[src/rtl/soc_bus_pkg.sv]
// Shared types and constants for the core-to-peripheral bus fabric.
package soc_bus_pkg;

  typedef enum logic [0:0] {
    S_IDLE = 1'b0,
    S_WAIT = 1'b1
  } state_t;

  localparam logic [31:0] ERR_DATA_DEF = 32'hDEAD_BEEF;
  localparam int ERR_CNT_W = 8;
  localparam logic [ERR_CNT_W-1:0] ERR_CNT_MAX = '1;

  // Width of the slave-select field; a single slave still gets a 1-bit field tied to zero.
  function automatic int sel_width(input int nslv);
    return (nslv > 1) ? $clog2(nslv) : 1;
  endfunction

endpackage

[src/rtl/soc_bus_fabric_if.sv]
// Core data port plus peripheral-side bus, bundled for the fabric.
interface soc_bus_fabric_if #(
  parameter int NSLV = 4,
  parameter int AW   = 32,
  parameter int DW   = 32
);
  logic               m_req;
  logic               m_we;
  logic [AW-1:0]      m_addr;
  logic [DW-1:0]      m_wdata;
  logic [DW-1:0]      m_rdata;
  logic               m_stall;
  logic               m_err;
  logic [NSLV-1:0]    s_req;
  logic [NSLV-1:0]    s_we;
  logic [AW-1:0]      s_addr;
  logic [DW-1:0]      s_wdata;
  logic [NSLV*DW-1:0] s_rdata;
  logic [NSLV-1:0]    s_ready;

  // master: the core and peripherals around the fabric; slave: the fabric itself.
  modport master (
    output m_req, m_we, m_addr, m_wdata, s_rdata, s_ready,
    input  m_rdata, m_stall, m_err, s_req, s_we, s_addr, s_wdata
  );

  modport slave (
    input  m_req, m_we, m_addr, m_wdata, s_rdata, s_ready,
    output m_rdata, m_stall, m_err, s_req, s_we, s_addr, s_wdata
  );
endinterface

[src/rtl/soc_bus_fabric_addr_dec.sv]
// Slave-select decode: select field, mapped flag and one-hot slave vector.
module bus_addr_dec
  import soc_bus_pkg::*;
#(
  parameter int NSLV    = 4,
  parameter int AW      = 32,
  parameter int SEL_LSB = 8,
  parameter int SW      = sel_width(NSLV)
) (
  input  logic [AW-1:0]   addr,
  output logic [SW-1:0]   sel,
  output logic            mapped,
  output logic [NSLV-1:0] onehot
);

  localparam logic [SW:0] NSLV_V = (SW+1)'(NSLV);

  logic unused_addr;

  generate
    if (NSLV > 1) begin : g_sel
      assign sel = addr[SEL_LSB +: SW];
    end else begin : g_nosel
      assign sel = '0;
    end
  endgenerate

  assign unused_addr = ^addr;
  assign mapped      = ({1'b0, sel} < NSLV_V);

  // Unmapped selects match no index, so the vector is all-zero for them.
  always_comb begin
    onehot = '0;
    for (int i = 0; i < NSLV; i++) begin
      if (sel == SW'(i)) onehot[i] = 1'b1;
    end
  end

endmodule

[src/rtl/soc_bus_fabric.sv]
// Memory-mapped interconnect: decode, wait-state handshake, timeout abort and error log.
module soc_bus_fabric
  import soc_bus_pkg::*;
#(
  parameter int            NSLV     = 4,
  parameter int            AW       = 32,
  parameter int            DW       = 32,
  parameter int            SEL_LSB  = 8,
  parameter int            TIMEOUT  = 16,
  parameter logic [DW-1:0] ERR_DATA = DW'(ERR_DATA_DEF)
) (
  input  logic                 clk,
  input  logic                 rst,
  soc_bus_fabric_if.slave      bus,
  output logic [ERR_CNT_W-1:0] err_cnt,
  output logic [AW-1:0]        err_addr
);

  localparam int SW = sel_width(NSLV);
  localparam logic [7:0] TIMEOUT_V = 8'(TIMEOUT);

  state_t          state;
  logic [7:0]      wait_cnt;
  logic [AW-1:0]   lat_addr;
  logic            lat_we;
  logic [DW-1:0]   lat_wdata;

  logic            in_wait;
  logic            active;
  logic [AW-1:0]   cur_addr;
  logic            cur_we;
  logic [DW-1:0]   cur_wdata;
  logic [SW-1:0]   sel;
  logic            mapped;
  logic [NSLV-1:0] onehot;
  logic            ready_sel;
  logic [DW-1:0]   rdata_sel;
  logic            timed_out;
  logic            err_now;

  // While waiting the core's m_* are ignored; everything follows the latched access.
  assign in_wait   = (state == S_WAIT);
  assign active    = in_wait || bus.m_req;
  assign cur_addr  = in_wait ? lat_addr  : bus.m_addr;
  assign cur_we    = in_wait ? lat_we    : bus.m_we;
  assign cur_wdata = in_wait ? lat_wdata : bus.m_wdata;

  bus_addr_dec #(
    .NSLV   (NSLV),
    .AW     (AW),
    .SEL_LSB(SEL_LSB),
    .SW     (SW)
  ) u_dec (
    .addr  (cur_addr),
    .sel   (sel),
    .mapped(mapped),
    .onehot(onehot)
  );

  always_comb begin
    rdata_sel = '0;
    ready_sel = 1'b0;
    for (int i = 0; i < NSLV; i++) begin
      if (onehot[i]) begin
        rdata_sel = bus.s_rdata[i*DW +: DW];
        ready_sel = bus.s_ready[i];
      end
    end
  end

  // A ready slave in the final wait cycle completes normally rather than erroring.
  assign timed_out = in_wait && (wait_cnt == TIMEOUT_V);
  assign err_now   = rst && active && (!mapped || (!ready_sel && timed_out));
  assign bus.m_err = err_now;

  always_comb begin
    bus.s_addr  = cur_addr;
    bus.s_wdata = cur_wdata;
    bus.s_req   = '0;
    bus.s_we    = '0;
    bus.m_rdata = '0;
    bus.m_stall = 1'b0;
    if (rst && active) begin
      if (err_now) begin
        bus.m_rdata = ERR_DATA;
      end else begin
        bus.s_req = onehot;
        bus.s_we  = cur_we ? onehot : '0;
        if (ready_sel) begin
          if (!cur_we) bus.m_rdata = rdata_sel;
        end else begin
          bus.m_stall = 1'b1;
        end
      end
    end
  end

  always_ff @(posedge clk) begin
    if (!rst) begin
      state     <= S_IDLE;
      wait_cnt  <= '0;
      lat_addr  <= '0;
      lat_we    <= 1'b0;
      lat_wdata <= '0;
      err_cnt   <= '0;
      err_addr  <= '0;
    end else begin
      case (state)
        S_IDLE: begin
          if (bus.m_req && mapped && !ready_sel) begin
            lat_addr  <= bus.m_addr;
            lat_we    <= bus.m_we;
            lat_wdata <= bus.m_wdata;
            wait_cnt  <= 8'd1;
            state     <= S_WAIT;
          end
        end
        S_WAIT: begin
          if (ready_sel || timed_out) begin
            wait_cnt <= '0;
            state    <= S_IDLE;
          end else begin
            wait_cnt <= wait_cnt + 8'd1;
          end
        end
      endcase
      if (err_now) begin
        if (err_cnt != ERR_CNT_MAX) err_cnt <= err_cnt + ERR_CNT_W'(1);
        err_addr <= cur_addr;
      end
    end
  end

endmodule

[src/flat_wrapper.sv]
// flat-port wrapper written by rule: the top's interface ports become plain ports
module soc_bus_fabric_flat import soc_bus_pkg::*;
#(
  parameter int            NSLV     = 4,
  parameter int            AW       = 32,
  parameter int            DW       = 32,
  parameter int            SEL_LSB  = 8,
  parameter int            TIMEOUT  = 16,
  parameter logic [DW-1:0] ERR_DATA = DW'(ERR_DATA_DEF)
)
  (clk, rst, err_cnt, err_addr, bus_m_req, bus_m_we, bus_m_addr, bus_m_wdata, bus_s_rdata, bus_s_ready, bus_m_rdata, bus_m_stall, bus_m_err, bus_s_req, bus_s_we, bus_s_addr, bus_s_wdata);
  soc_bus_fabric_if #(.NSLV(NSLV), .AW(AW), .DW(DW)) bus_i ();
  input  logic clk;
  input  logic rst;
  output logic [ERR_CNT_W-1:0] err_cnt;
  output logic [AW-1:0] err_addr;
  input wire logic [$bits(bus_i.m_req)-1:0] bus_m_req;
  input wire logic [$bits(bus_i.m_we)-1:0] bus_m_we;
  input wire logic [$bits(bus_i.m_addr)-1:0] bus_m_addr;
  input wire logic [$bits(bus_i.m_wdata)-1:0] bus_m_wdata;
  input wire logic [$bits(bus_i.s_rdata)-1:0] bus_s_rdata;
  input wire logic [$bits(bus_i.s_ready)-1:0] bus_s_ready;
  output wire logic [$bits(bus_i.m_rdata)-1:0] bus_m_rdata;
  output wire logic [$bits(bus_i.m_stall)-1:0] bus_m_stall;
  output wire logic [$bits(bus_i.m_err)-1:0] bus_m_err;
  output wire logic [$bits(bus_i.s_req)-1:0] bus_s_req;
  output wire logic [$bits(bus_i.s_we)-1:0] bus_s_we;
  output wire logic [$bits(bus_i.s_addr)-1:0] bus_s_addr;
  output wire logic [$bits(bus_i.s_wdata)-1:0] bus_s_wdata;
  assign bus_i.m_req = bus_m_req;
  assign bus_i.m_we = bus_m_we;
  assign bus_i.m_addr = bus_m_addr;
  assign bus_i.m_wdata = bus_m_wdata;
  assign bus_i.s_rdata = bus_s_rdata;
  assign bus_i.s_ready = bus_s_ready;
  assign bus_m_rdata = bus_i.m_rdata;
  assign bus_m_stall = bus_i.m_stall;
  assign bus_m_err = bus_i.m_err;
  assign bus_s_req = bus_i.s_req;
  assign bus_s_we = bus_i.s_we;
  assign bus_s_addr = bus_i.s_addr;
  assign bus_s_wdata = bus_i.s_wdata;
  soc_bus_fabric #(.NSLV(NSLV), .AW(AW), .DW(DW), .SEL_LSB(SEL_LSB), .TIMEOUT(TIMEOUT), .ERR_DATA(ERR_DATA)) u_core (.clk(clk), .rst(rst), .bus(bus_i), .err_cnt(err_cnt), .err_addr(err_addr));
endmodule
[config.mk]
export PLATFORM = ihp-sg13g2
export DESIGN_NAME = soc_bus_fabric_flat
export DESIGN_NICKNAME = d
export VERILOG_FILES = /design/src/rtl/soc_bus_pkg.sv /design/src/rtl/soc_bus_fabric_if.sv /design/src/rtl/soc_bus_fabric_addr_dec.sv /design/src/rtl/soc_bus_fabric.sv /design/src/flat_wrapper.sv
export SDC_FILE = /design/constraint.sdc
export NUM_CORES = 1
export LEC_CHECK = 0
export ABC_AREA = 1
export BUFFER_PORTS_ARGS = -buffer_cell sg13g2_buf_2
export CORE_AREA = 22 22 182 185
export CTS_CLUSTER_SIZE = 7
export DETAILED_ROUTE_END_ITERATION = 12
export DIE_AREA = 0 0 204 207
export HOLD_SLACK_MARGIN = 0.15
export PLACE_DENSITY = 0.81
export SLEW_MARGIN = 20
export SYNTH_ARGS = -nofsm -noshare
export SYNTH_HDL_FRONTEND = slang
export SYNTH_SLANG_ARGS = --single-unit
export TNS_END_PERCENT = 30
[constraint.sdc]
create_clock -name clk -period 1.5 [get_ports clk]
set_input_delay 0.075 -clock clk [delete_from_list [all_inputs] [get_ports clk]]
set_output_delay 0.075 -clock clk [all_outputs]
set_load 0.1 [all_outputs]
[ihp-sg13g2_excerpts/config.mk]
# Excerpt of ihp-sg13g2/config.mk
# The design's config.mk overrides what is set with ?=.
export DONT_USE_CELLS += \
sg13g2_lgcp_1 \
sg13g2_sighold \
sg13g2_slgcp_1 \
sg13g2_dfrbp_2
export IO_PLACER_V ?= Metal2
export IO_PLACER_H ?= Metal3
export MIN_ROUTING_LAYER    ?= Metal2
export MAX_ROUTING_LAYER    ?= Metal5
[ihp-sg13g2_excerpts/tech.lef]
# Excerpt of ihp-sg13g2/lef/sg13g2_tech.lef
LAYER Metal1
  TYPE ROUTING ;
  DIRECTION HORIZONTAL ;
  PITCH 0.42 ;
  WIDTH 0.16 ;
END Metal1
LAYER Metal2
  TYPE ROUTING ;
  DIRECTION VERTICAL ;
  PITCH 0.48 ;
  WIDTH 0.20 ;
END Metal2
LAYER Metal3
  TYPE ROUTING ;
  DIRECTION HORIZONTAL ;
  PITCH 0.42 ;
  WIDTH 0.20 ;
END Metal3
LAYER Metal4
  TYPE ROUTING ;
  DIRECTION VERTICAL ;
  PITCH 0.48 ;
  WIDTH 0.20 ;
END Metal4
LAYER Metal5
  TYPE ROUTING ;
  DIRECTION HORIZONTAL ;
  PITCH 0.42 ;
  WIDTH 0.20 ;
END Metal5
# Excerpt of ihp-sg13g2/lef/sg13g2_stdcell.lef
SITE CoreSite
  CLASS CORE ;
  SIZE 0.48 BY 3.78 ;
END CoreSite
[ihp-sg13g2_excerpts/setRC.tcl]
# Excerpt of ihp-sg13g2/setRC.tcl
# kohm/um and pF/um, for estimates until the routed wires are extracted.
set_layer_rc -layer Metal2 -resistance 2.53519E-03 -capacitance 1.69121E-04
set_layer_rc -layer Metal3 -resistance 1.54329E-03 -capacitance 1.82832E-04
set_layer_rc -layer Metal4 -resistance 6.31424E-04 -capacitance 1.66454E-04
set_layer_rc -layer Metal5 -resistance 6.84051E-04 -capacitance 8.57431E-05
set_wire_rc -signal -resistance 2.07259E-03 -capacitance 1.73072E-04
set_wire_rc -clock -resistance 2.48603E-03 -capacitance 1.44812E-04
[ihp-sg13g2_excerpts/cells.lib]
/* Parts of the Liberty data used for synthesis and timing (excerpt, values as in the source).
   Cells: for some kinds of gate, the type with the most instances after synthesis of the first run.
   Some cells of the worst setup path after synthesis of the first run are included. Delay tables
   are given for some arcs of that path. The other tables are samples, cut to their first index
   points. Other cells, attributes and tables are omitted. */
/* ihp-sg13g2/lib/sg13g2_stdcell_typ_1p20V_25C.lib */
library (sg13g2_stdcell_typ_1p20V_25C) {
  delay_model : table_lookup;
  capacitive_load_unit (1,pf);
  leakage_power_unit : "1pW";
  time_unit : "1ns";
  voltage_unit : "1V";
  nom_temperature : 25;
  nom_voltage : 1.2;
  operating_conditions (sg13g2_stdcell_typ_1p20V_25C) {
    process : 1;
    temperature : 25;
    voltage : 1.2;
  }
  lu_table_template (TIMING_DELAY_7x7ds1) {
    variable_1 : input_net_transition;
    variable_2 : total_output_net_capacitance;
  }
  power_lut_template (passive_POWER_7x1ds1) {
    variable_1 : input_transition_time;
  }
  cell (sg13g2_a21oi_1) {
    area : 9.072;
    cell_leakage_power : 114.477;
    pin (Y) {
      direction : "output";
      function : "!((A1*A2)+B1)";
    }
    pin (A1) {
      direction : "input";
      capacitance : 0.00301392;
      rise_capacitance : 0.00298592;
      fall_capacitance : 0.00304192;
    }
    pin (A2) {
      direction : "input";
      capacitance : 0.00304949;
      rise_capacitance : 0.00309582;
      fall_capacitance : 0.00300316;
    }
    pin (B1) {
      direction : "input";
      capacitance : 0.00287829;
      rise_capacitance : 0.0029488;
      fall_capacitance : 0.00280779;
    }
  }
  cell (sg13g2_dfrbpq_1) {
    area : 48.9888;
    cell_leakage_power : 510.516;
    pin (Q) {
      direction : "output";
      function : "IQ";
    }
    pin (CLK) {
      direction : "input";
      capacitance : 0.00276968;
      rise_capacitance : 0.00296935;
      fall_capacitance : 0.00253673;
      internal_power () {
        rise_power (passive_POWER_7x1ds1) {
          index_1 ("0.0186, 0.0966, 0.174");
          values ( \
            "0.0110468, 0.0106605, 0.0106869" \
          );
        }
      }
    }
    pin (D) {
      direction : "input";
      capacitance : 0.00141962;
      rise_capacitance : 0.00140953;
      fall_capacitance : 0.00142972;
    }
    pin (RESET_B) {
      direction : "input";
      capacitance : 0.00508666;
      rise_capacitance : 0.00509659;
      fall_capacitance : 0.00507838;
    }
    ff (IQ,IQN) {
      clear : "RESET_B'";
      clocked_on : "CLK";
      next_state : "D";
    }
  }
  cell (sg13g2_inv_1) {
    area : 5.4432;
    cell_leakage_power : 63.0032;
    pin (Y) {
      direction : "output";
      function : "!(A)";
    }
    pin (A) {
      direction : "input";
      capacitance : 0.00286745;
      rise_capacitance : 0.0029192;
      fall_capacitance : 0.00281571;
    }
  }
  cell (sg13g2_nand2_1) {
    area : 7.2576;
    cell_leakage_power : 81.2456;
    pin (Y) {
      direction : "output";
      function : "!(A*B)";
    }
    pin (A) {
      direction : "input";
      capacitance : 0.00288593;
      rise_capacitance : 0.00292764;
      fall_capacitance : 0.00284422;
    }
    pin (B) {
      direction : "input";
      capacitance : 0.00297812;
      rise_capacitance : 0.00309603;
      fall_capacitance : 0.0028602;
    }
  }
  cell (sg13g2_nand2_2) {
    area : 10.8864;
    pin (Y) {
      direction : "output";
      function : "!(A*B)";
      timing () {
        related_pin : "A";
        timing_sense : negative_unate;
        timing_type : combinational;
        cell_rise (TIMING_DELAY_7x7ds1) {
          index_1 ("0.0186, 0.0966, 0.174, 0.3294, 0.6408, 1.263, 2.5074");
          index_2 ("0.001, 0.0468, 0.078, 0.1296, 0.216, 0.36, 0.6");
          values ( \
            "0.0204448, 0.0866931, 0.130066, 0.201709, 0.321519, 0.521535, 0.854174", \
            "0.0389719, 0.129352, 0.17423, 0.246253, 0.366263, 0.566894, 0.898911", \
            "0.0479238, 0.162963, 0.213153, 0.287989, 0.408361, 0.608127, 0.94122", \
            "0.0586559, 0.215349, 0.278572, 0.365618, 0.493871, 0.696396, 1.0294", \
            "0.0700427, 0.290943, 0.376267, 0.490198, 0.644725, 0.866484, 1.20814", \
            "0.0791267, 0.387389, 0.510154, 0.665455, 0.870482, 1.14542, 1.53377", \
            "0.0791996, 0.503868, 0.678895, 0.90381, 1.19155, 1.56492, 2.05927" \
          );
        }
      }
    }
    pin (A) {
      direction : "input";
      capacitance : 0.00559162;
      rise_capacitance : 0.00568422;
      fall_capacitance : 0.00549903;
    }
    pin (B) {
      direction : "input";
      capacitance : 0.00571313;
      rise_capacitance : 0.00595231;
      fall_capacitance : 0.00547395;
    }
  }
  cell (sg13g2_nor3_1) {
    area : 9.072;
    pin (Y) {
      direction : "output";
      function : "!(A+B+C)";
      timing () {
        related_pin : "C";
        timing_sense : negative_unate;
        timing_type : combinational;
        cell_rise (TIMING_DELAY_7x7ds1) {
          index_1 ("0.0186, 0.0966, 0.174, 0.3294, 0.6408, 1.263, 2.5074");
          index_2 ("0.001, 0.0234, 0.039, 0.0648, 0.108, 0.18, 0.3");
          values ( \
            "0.05497, 0.255903, 0.392517, 0.618077, 0.995398, 1.62475, 2.67217", \
            "0.079928, 0.28532, 0.42247, 0.648649, 1.02742, 1.6559, 2.70405", \
            "0.0963977, 0.315647, 0.452484, 0.678887, 1.0568, 1.68655, 2.73439", \
            "0.11943, 0.375461, 0.516709, 0.74326, 1.12112, 1.75048, 2.79877", \
            "0.152682, 0.473243, 0.633798, 0.873176, 1.25466, 1.88333, 2.93113", \
            "0.200094, 0.611651, 0.809913, 1.09075, 1.50509, 2.14683, 3.19143", \
            "0.268871, 0.802406, 1.05985, 1.41127, 1.91209, 2.6306, 3.7215" \
          );
        }
      }
    }
    pin (A) {
      direction : "input";
      capacitance : 0.00301098;
      rise_capacitance : 0.00297013;
      fall_capacitance : 0.00305182;
    }
    pin (B) {
      direction : "input";
      capacitance : 0.00302226;
      rise_capacitance : 0.00301265;
      fall_capacitance : 0.00303188;
    }
    pin (C) {
      direction : "input";
      capacitance : 0.00289876;
      rise_capacitance : 0.00297618;
      fall_capacitance : 0.00282134;
    }
  }
  cell (sg13g2_o21ai_1) {
    area : 9.072;
    cell_leakage_power : 126.64;
    pin (Y) {
      direction : "output";
      function : "!((A1+A2)*B1)";
    }
    pin (A1) {
      direction : "input";
      capacitance : 0.00337155;
      rise_capacitance : 0.00346418;
      fall_capacitance : 0.00327892;
    }
    pin (A2) {
      direction : "input";
      capacitance : 0.0033406;
      rise_capacitance : 0.00352754;
      fall_capacitance : 0.00315366;
    }
    pin (B1) {
      direction : "input";
      capacitance : 0.00320963;
      rise_capacitance : 0.00329962;
      fall_capacitance : 0.00311964;
    }
  }
}
-- After elaboration in Yosys (flattened, before gate mapping)
Index checks and enable logic that the tools add are counted.
- flip-flop bits (word level): 114
- logic and storage cells: 60
- add/sub/neg operators: 2
- eq/ne operators: 6
- multiplexer cells: 33
- bitwise operators: 1
- reductions and logical operators: 11
- operators with widths (kind ; count):
    $mux W32 ; 10
    $mux W4 ; 5
    $add A8 B1 Y8 const B ; 2
    $mux W8 ; 2
    $pmux W8 S2 ; 1
    $mux W1 ; 14
    $eq A8 B5 Y1 const B ; 1
    $ne A8 B8 Y1 const B ; 1
    $logic_and A1 B1 Y1 ; 5
    $eq A2 B2 Y1 const B ; 2
    $reduce_and A2 Y1 ; 2
    $eq A2 B1 Y1 const B ; 1
    $logic_not A2 Y1 ; 1
    $logic_or A1 B1 Y1 ; 2
    $ne A2 B1 Y1 const B ; 1
    $pmux W1 S2 ; 1
    $logic_not A1 Y1 ; 1
    $not A1 Y1 ; 1

-- Longest topological paths before layout
Gate-level depths: netlist of the first run.
- word-level depth: 12
- gate-level depth with buffers: 16
- gate-level depth less buffers: 12

-- Hierarchy
From an unflattened synthesis of the first run, not the netlist that was laid out.
- cells, all modules: 932
- area total of the unflattened synthesis: 13232.1 µm²
- by module, submodules not included (module ; times used ; cells an instance ; area each (µm²) ; sequential area each (µm²)):
    soc_bus_fabric ; 1 ; 921 ; 13141.4 ; 5584.7
    bus_addr_dec ; 1 ; 11 ; 90.7 ; 0.0

-- Least setup slack after synthesis of the first run
No wires, ideal clock.
- path kind: register to output
- start: register u_core.state, in the netlist u_core.in_wait
- end: output port bus_s_we[0]
- arrival: 2.384 ns
- required time: 1.425 ns
- path slack: -0.959 ns
- cell stages (with the launch flop): 13
- buffers on the path: 2
- path through: dfrbpq_1 buf_8 inv_4 nand2_1 nand2_1 nor2_2 buf_4 nand2_1 nand2_2 nor2_2 nand2_1 nand2_1 nor3_1
- cells in the longest elaborated chain, start to end: 12
- RTL lines (what ; RTL line ; text):
    start, declared ; soc_bus_fabric.sv:22 ; state_t state;
    start signal, assigned ; soc_bus_fabric.sv:100 ; state <= S_IDLE;
    start signal, assigned ; soc_bus_fabric.sv:115 ; state <= S_WAIT;
    start signal, assigned ; soc_bus_fabric.sv:121 ; state <= S_IDLE;
    $mux W32 (*) ; soc_bus_fabric.sv:44 ; assign cur_addr = in_wait ? lat_addr : bus.m_addr;
    via bus_s_addr[8] ; flat_wrapper.sv:28 ; output wire logic [$bits(bus_i.s_addr)-1:0] bus_s_addr;
    $logic_not A2 Y1 ; soc_bus_fabric_addr_dec.sv:35 ; if (sel == SW'(i)) onehot[i] = 1'b1;
    $mux W1 ; soc_bus_fabric_addr_dec.sv:35 ;
    $mux W1 (4 in a row) ; soc_bus_fabric.sv:64 ; if (onehot[i]) begin
    $logic_not A1 Y1 ; soc_bus_fabric.sv:73 ; assign err_now = rst && active && (!mapped || (!ready_sel && timed_out));
    $logic_and A1 B1 Y1 (2 in a row) ; soc_bus_fabric.sv:73 ;
    $mux W4 (*) ; soc_bus_fabric.sv:84 ; if (err_now) begin
    $mux W4 (*) ; soc_bus_fabric.sv:83 ; if (rst && active) begin
    end, declared ; flat_wrapper.sv:27 ; output wire logic [$bits(bus_i.s_we)-1:0] bus_s_we;
Mark *: on every way through the listed nets, which the timed path passes. The rest lies on a longest branch.

-- Final worst setup path of the first run
- start: register u_core.state, in the netlist u_core.in_wait
- end: output port bus_m_rdata[6]
- cells in the longest elaborated chain, start to end: 12
- RTL lines (what ; RTL line ; text):
    $mux W32 ; soc_bus_fabric.sv:44 ;
    $logic_not A2 Y1 ; soc_bus_fabric_addr_dec.sv:35 ;
    $mux W1 ; soc_bus_fabric_addr_dec.sv:35 ;
    $mux W1 (4 in a row) ; soc_bus_fabric.sv:64 ;
    $logic_not A1 Y1 ; soc_bus_fabric.sv:73 ;
    $logic_and A1 B1 Y1 (2 in a row) ; soc_bus_fabric.sv:73 ;
    $mux W32 ; soc_bus_fabric.sv:84 ;
    $mux W32 (*) ; soc_bus_fabric.sv:83 ;
    end, declared ; flat_wrapper.sv:23 ; output wire logic [$bits(bus_i.m_rdata)-1:0] bus_m_rdata;
Every way passes the cells marked *; elsewhere a longest branch is shown, timed or not.

-- Cells and area after synthesis of the first run, for the excerpt's cell types
- cells by type (cell type ; count ; total area (µm²)):
    inv_1 ; 149 ; 811.0
    a21oi_1 ; 146 ; 1324.5
    o21ai_1 ; 125 ; 1134.0
    dfrbpq_1 ; 114 ; 5584.7
    nand2_1 ; 77 ; 558.8
    nor3_1 ; 12 ; 108.9
    nand2_2 ; 3 ; 32.7
    types not in the excerpt (18) ; 281 ; 2735.5
    all cells ; 907 ; 12290.1

-- Cell delays on the worst setup path before layout of the first run
No wires, ideal clock.
- path kind: register to output
- launch clock arrival: 0.0000 ns
- arcs (cell type ; timing arc ; edge in and out ; input slew (ns) ; output load (pF) ; cell delay (ns)):
    dfrbpq_1 ; CLK->Q ; rise->rise ; 0.0000 ; 0.0087 ; 0.1698
    buf_8 ; A->X ; rise->rise ; 0.0467 ; 0.0215 ; 0.0776
    inv_4 ; A->Y ; rise->fall ; 0.0255 ; 0.0113 ; 0.0241
    nand2_1 ; A->Y ; fall->rise ; 0.0162 ; 0.0029 ; 0.0275
    nand2_1 ; A->Y ; rise->fall ; 0.0214 ; 0.1147 ; 0.4981
    nor2_2 ; A->Y ; fall->rise ; 0.6368 ; 0.0039 ; 0.1224
    buf_4 ; A->X ; rise->rise ; 0.1053 ; 0.0190 ; 0.1309
    nand2_1 ; A->Y ; rise->fall ; 0.0396 ; 0.0055 ; 0.0562
    nand2_2 ; A->Y ; fall->rise ; 0.0469 ; 0.0087 ; 0.0398
    nor2_2 ; B->Y ; rise->fall ; 0.0507 ; 0.0256 ; 0.0666
    nand2_1 ; A->Y ; fall->rise ; 0.0581 ; 0.0087 ; 0.0591
    nand2_1 ; A->Y ; rise->fall ; 0.0521 ; 0.0227 ; 0.1386
    nor3_1 ; C->Y ; fall->rise ; 0.1395 ; 0.1000 ; 0.9737
- arrival: 2.3844 ns
- required time: 1.4250 ns
- path slack: -0.9594 ns

==> summary.md, run 1 <==
| Metric | Value |
|---|---|
| Ports | 346 |
| Clock share of power | 36.2% |
| Logic pwr share | 30.0% |
| Unique masters post-synth | 25 |
| Top cell type's share of synthesized area | 45.44% |
| Max VDD drop | 23.66 mV |
| CP Capture Type | primary output |
| Clock sink count | 114 |
| Pins over their fanout limit | 1 |
| Die Span X | 204 um |
| Seq pwr share | 33.8% |
| Layout Nets | 1,799 |
| Most common cell after layout, fill and taps aside | buf_2 |
| Tot Pwr | 0.01331 W |
| DR WL Metal4 | 16,580 um |
| Leading area contributor after synthesis | dfrbpq_1 |
| RSZ-0062 raised after global routing | yes |
| Initial antenna violation count | 0 |
| Flops & latches, synth | 114 |
| Initial Util | 48.44% |
| Int Power | 0.009228 W |
| Pre-antenna DRT Iters | 5 |
| Slew @ Worst Pin | 334.4 ps |
| Vias | 11,750 |
| Num CTS Buffers | 49 |
| Vias in the first global route | 9,835 |
| FP Rows | 42 |
| Detail Route Antenna Nets | 0 |
| Hpwl dp | 35,920 um |
| Minimum clock period | 2117 ps |
| CTS root buffer | buf_8 |
| Most frequent cells in the layout | 285 x buf_2, 157 x inv_1, 125 x o21ai_1 |
| CP max stage cell | o21ai_1 |
| Maximum Capacitance Violations | 0 |
| Setup CP Type | reg -> out |
| WL Metal2 | 30,770 um |
| GRT Residual Overflow | 0 |
| Final setup fails | 204 |
| Clk slew on worst S/H paths | 30 ps |
| Setup WS post-layout | -616.7 ps |
| Metal3 wire length | 27,560 um |
| Starting DRT DRC Count | 1,944 |
| Max Slew Vio Count | 0 |
| Worst-Skew Late Latency | 390 ps |
| Slew margin rel. | 86.67% |
| Critical path fanouts, max | 8 |
| Critical Path RT | 1420 ps |
| Residual DRC | 0 |
| Avg WL per Cell | 46.81 um |
| Die Y-Extent | 207 um |
| YS warnings | 1 |
| Routability Congestion | 0.7042 |
| Layout cell share with drive strength beyond 1 | 35.07% |
| Critical Path AT | 2040 ps |
| PwrDens | 550.0 mW/mm2 |
| Fmax | 0.4724 GHz |
| Final hold vios | 0 |
| CTS tree | built |
| Well Taps | 0 |
| Hold Path Class | in -> reg |
| N_diodes | 0 |
| Pre-CTS setup slack | -89.67 ps |
| Final wirelength | 75,410 um |
| Setup crit start kind | flip-flop |
| Fin crit share | 141.1% |
| Cells along the critical path | inv_4 > nand2b_1 > nand2_2 > nand3_1 > nand2_2 > nor2_2 > nor3_2 > inv_4 > buf_16 > o21ai_1 > buf_16 |
| Total track usage | 18.93% |
| Core area | 0.02538 mm2 |
| First-pass GRT wire length | 86,120 um |
| CTS max path bufs | 3 |
| Vias/cell | 7.294 |
| P_sw | 0.004077 W |
| Cell area after layout | 0.02419 mm2 |
| P_leak | 477.8 nW |
| PortBufs | 345 |
| Failing checks | max-fanout violations, negative setup slack |
| Area growth from synthesis to final layout | 96.80% |
| Synthesized area | 0.01229 mm2 |
| Net Sw Frac | 30.64% |
| Die area | 0.04223 mm2 |
| Largest net degree at the start of global routing | 17 |
| Final Skew | 19.24 ps |
| Placed Area | 0.01979 mm2 |
| Status | finished, violations left |
| Largest cells by area after synthesis | dfrbpq_1 45%, a21oi_1 11%, o21ai_1 9.2% |
| R2R Setup Slk | -370 ps |
| Syn_area_per_cell | 13.55 um2 |
| Sequential fraction of the synthesis area | 45.44% |
| Syn Inst Count | 907 |
| H-tree Lvls | 5 |
| Crit-path max cell delay | 280 ps |
## stage by stage
stage	hold slack, ps	instances	util, %	setup TNS (ps)
detailed placement	281.0	1423	78.00	-1363
finish	207.1	1611	95.33	-48360
global placement	274.1	1423	78.00	0
CTS	172.8	1584	91.87	-9421
floorplan	215.6	1020	-	-27380
global route	211.3	1611	95.33	-61260
## area by class of cell
type                            count  area (um2)
Clock inverter                     14       76.20
Clock buffer                       49        1504
Fill cell                         329        1185
Multi-Input combinational cell    573        5389
Tie cell                          114       827.4
Inverter                          150       836.4
Sequential cell                   114        5587
Timing Repair Buffer              597        9972
## worst max-delay path: cells and delay by family (launching register included)
kind / cells / cell delay [ps]
compound gates: 1 / 280
flops: 1 / 230
simple gates: 6 / 650
buf+inv: 4 / 490
## logic make-up after synthesis
| family | count (synthesis) | share of synthesized area, % |
|---|---|---|
| AOI/OAI and AO/OA | 339 | 26.08 |
| and+or+nand+nor | 233 | 15.35 |
| buffers and inverters | 219 | 12.95 |
| DFF | 114 | 45.44 |
| xor gates and xnor gates | 1 | 0.1181 |
| other | 1 | 0.05905 |
## power groups by stage
stage	registers, W	clock network (W)	logic (W)
after CTS	0.00446	0.00448	0.00340
after detailed placement	0.00448	0	0.00307
after floorplan	0.00446	0	0.00172
final	0.00450	0.00481	0.00400
after global placement	0.00447	0	0.00300
after global routing	0.00450	0.00487	0.00408
## worst paths after layout
check | depth (start not counted) | start | end
hold reg to reg | 2 | u_core.lat_addr[23]$_SDFFE_PN0P_ | u_core.lat_addr[23]$_SDFFE_PN0P_
setup reg to reg | 14 | u_core.in_wait$_SDFF_PN0_ | u_core.err_cnt[7]$_SDFFE_PN0P_
hold / removal | 5 | rst | u_core.lat_addr[17]$_SDFFE_PN0P_
setup / recovery | 11 | u_core.in_wait$_SDFF_PN0_ | bus_m_rdata[6]
## metal layers
metal | global-route usage [%] | share of wire, % | vias up
Metal1 | - | - | 4397
Metal5 | 0 | 0.66 | -
Metal3 | 25.05 | 37 | 1688
Metal2 | 49.20 | 41 | 5577
Metal4 | 5.160 | 22 | 88
## cells in the mapped netlist, drive strengths merged
cell type    n
tiehi        1
and2        26
nor2        65
inv        150
a21oi      147
nand2b       4
nor3        12
buf         69
xnor2        1
nand4        4
o21ai      125
dfrbpq     114
a22oi       64
nand2       80
a21o         3
nand3       39
nor2b        3
## registers in the layout, indices dropped and copies added, names as in the netlist
name              cells
u_core.lat_addr      32
u_core.err_addr      32
u_core.lat_wdata     32
u_core.in_wait        1
u_core.lat_we         1
u_core.err_cnt        8
u_core.wait_cnt       8
## repair_timing
action / in CTS / in global routing
pin swaps: 31 / 30
setup buffers: 25 / 35
endpoints found under the setup margin: 124 / 200
hold buffers: 73 / 0
endpoints found under the hold margin: 107 / 0
gates resized for setup: 95 / 108
(Power assumes the default switching activity.)
==> inputs of run 2 (changes only) <==
Settings changed: SKIP_LAST_GASP set to 1.
==> summary.md, run 2 (synthesized netlist as in run 1, its figures left out) <==
| Metric | Value |
|---|---|
| Setup CP Type | reg -> out |
| Fillers | 527 (+60%) |
| Residual DRC | 0 (unchanged) |
| Avg WL per Cell | 42.11 um (-10%) |
| Die Span X | 204 um (unchanged) |
| CP max stage cell | o21ai_1 |
| Top Registers | u_core.err_addr (32), u_core.lat_addr (32), u_core.lat_wdata (32) |
| GRT Residual Overflow | 0 (unchanged) |
| Critical Path AT | 1880 ps (-160 ps) |
| CTS tree | built |
| R2R depth | 17 (+3) |
| Final setup fails | 186 (-8.8%) |
| WL Metal2 | 28,820 um (-6.3%) |
| Vias in the first global route | 9,868 (+0.34%) |
| Hold-critical path depth | 5 (unchanged) |
| Final Skew | 24.44 ps (+5.195 ps) |
| Setup WS post-layout | -454.2 ps (+162.5 ps) |
| Metal3 wire length | 25,210 um (-8.5%) |
| Critical Path RT | 1420 ps (about the same) |
| Well Taps | 0 (unchanged) |
| FP Rows | 42 (unchanged) |
| Sum Neg Setup Slack | -33,770 ps (+14,590 ps) |
| Core area | 0.02538 mm2 (unchanged) |
| Fmax | 0.5117 GHz (+8.3%) |
| Cell Count, Final, Fillers Out | 1,603 (-0.50%) |
| Minimum clock period | 1954 ps (-162.5 ps) |
| First-pass GRT wire length | 85,400 um (-0.84%) |
| RSZ-0062 raised after global routing | yes |
| Detail Route Antenna Nets | 0 (unchanged) |
| Clock sink count | 114 (unchanged) |
| PortBufs | 345 (unchanged) |
| Initial Util | 48.44% (unchanged) |
| Setup crit start kind | flip-flop |
| Slew margin rel. | 88.36% (+1.7 points) |
| Slew @ Worst Pin | 291.9 ps (-42.45 ps) |
| N_diodes | 0 (unchanged) |
| Total track usage | 18.65% (-0.28 points) |
| Clk slew on worst S/H paths | 30 ps (about the same) |
| Pre-antenna DRT Iters | 5 (unchanged) |
| Ports | 346 (unchanged) |
| PwrDens | 548.6 mW/mm2 (-0.25%) |
| Status | finished, violations left |
| Die area | 0.04223 mm2 (unchanged) |
| Layout cell share with drive strength beyond 1 | 32.25% (-2.8 points) |
| Max Slew Vio Count | 0 (unchanged) |
| Most frequent cells in the layout | 288 x buf_2, 161 x inv_1, 133 x a21oi_1 |
| Most common cell after layout, fill and taps aside | buf_2 |
| Die Y-Extent | 207 um (unchanged) |
| Final wirelength | 67,500 um (-10%) |
| Hold Path Class | in -> reg |
| Failing checks | max-fanout violations, negative setup slack |
| Worst-Skew Late Latency | 380 ps (about the same) |
| Pins over their fanout limit | 1 (unchanged) |
| Layout Nets | 1,791 (-0.44%) |
| Starting DRT DRC Count | 1,743 (-10%) |
| Vias/cell | 7.074 (-3.0%) |
| Initial antenna violation count | 0 (unchanged) |
| Top cell by count, worst path | nand2_2 |
| Area growth from synthesis to final layout | 90.39% |
| Largest net degree at the start of global routing | 17 (unchanged) |
| Cell count after placement | 1,423 (unchanged) |
| CP Capture Type | primary output |
| P_leak | 477.0 nW (-0.16%) |
| Vias | 11,339 (-3.5%) |
| Max VDD drop | 8.731 mV (-63%) |
| Maximum Capacitance Violations | 0 (unchanged) |
| Num CTS Buffers | 49 (unchanged) |
| Final hold vios | 0 (unchanged) |
| Cells along the critical path | inv_4 > nand2_2 > nand2_2 > nor2_2 > nand2_2 > nand2_2 > nor2_2 > nor3_2 > inv_4 > buf_8 > o21ai_1 > buf_16 |
| DR WL Metal4 | 12,900 um (-22%) |
| Fin crit share | 130.3% (-11 points) |
| CTS root buffer | buf_8 |
| H-tree Lvls | 5 (unchanged) |
| Hpwl dp | 35,920 um (unchanged) |
| Routability Congestion | 0.7042 (unchanged) |
| CTS max path bufs | 3 (unchanged) |
| Crit-path max cell delay | 260 ps (-20 ps) |
| Critical path fanouts, max | 8 (unchanged) |
run 2: changes by cell type in the layout (fill, tap and decap cells not counted), moves of 2 or more:
cell | before | now
a21oi_2 | 27 | 14
nor2_2 | 14 | 12
buf_2 | 285 | 288
buf_1 | 81 | 101
buf_4 | 28 | 19
buf_16 | 114 | 104
inv_2 | 5 | 1
buf_8 | 65 | 53
a21oi_1 | 120 | 133
nor2_1 | 51 | 53
inv_1 | 157 | 161
run 2: repair_timing:
| action | 4_1_cts | 5_1_grt |
|---|---|---|
| endpoints found under the hold margin | 107 | 0 |
| pin swaps | 27 | 21 |
| hold buffers | 73 | 0 |
| resized for setup | 62 | 30 |
| endpoints found under the setup margin | 124 | 193 |
| setup buffers | 25 | 29 |
run 2: per-layer routing:
layer   share of wire [%]  GRT usage (%)
Metal2                 43          48.26
Metal4                 19          4.808
Metal5               0.85              0
Metal3                 37          25.05
run 2: where the power goes:
group	switching, W	total, W	internal (W)
sequential	0.0000877	0.00448	0.00440
clock	0.00148	0.00467	0.00319
combinational	0.00223	0.00369	0.00146
total	0.00380	0.0128	0.00904
run 2: path summary, 6_finish.rpt:
kind,startpoint,end,slack [ps]
hold / removal,rst,u_core.lat_addr[17]$_SDFFE_PN0P_,230
hold reg to reg,u_core.lat_addr[31]$_SDFFE_PN0P_,u_core.lat_addr[31]$_SDFFE_PN0P_,300
setup reg to reg,u_core.in_wait$_SDFF_PN0_,u_core.err_addr[27]$_SDFFE_PN0P_,-410
setup / recovery,u_core.in_wait$_SDFF_PN0_,bus_m_rdata[15],-450
run 2: final cells by class:
type	instances	area, um2	area share (%)
tie	114	827.4	3.535
timing repair buffer	589	9277	39.64
inverter	150	829.2	3.543
clock buffer	49	1504	6.427
sequential	114	5587	23.87
clock inverter	14	76.20	0.3256
multi-input combinational	573	5303	22.66
run 2: stage by stage:
stage | setup WS (ps) | power, W | hold WS, ps | instance area (um2) | util [%]
after floorplan | -607.0 | 0.006182 | 215.6 | 13270 | -
after global placement | 15.76 | 0.007478 | 274.1 | 19790 | 78.00
after detailed placement | -89.67 | 0.007553 | 281.0 | 19790 | 78.00
after CTS | -264.8 | 0.01232 | 172.8 | 23140 | 91.19
after global routing | -528.4 | 0.01303 | 200.8 | 23400 | 92.23
final | -454.2 | 0.01284 | 225.6 | 23400 | 92.23
run 2: critical path: cells and delay by family, from the launching register on:
kind	cells	cell delay, ps
compound gates	1	260
buf+inv	4	470
flops	1	230
simple gates	7	560
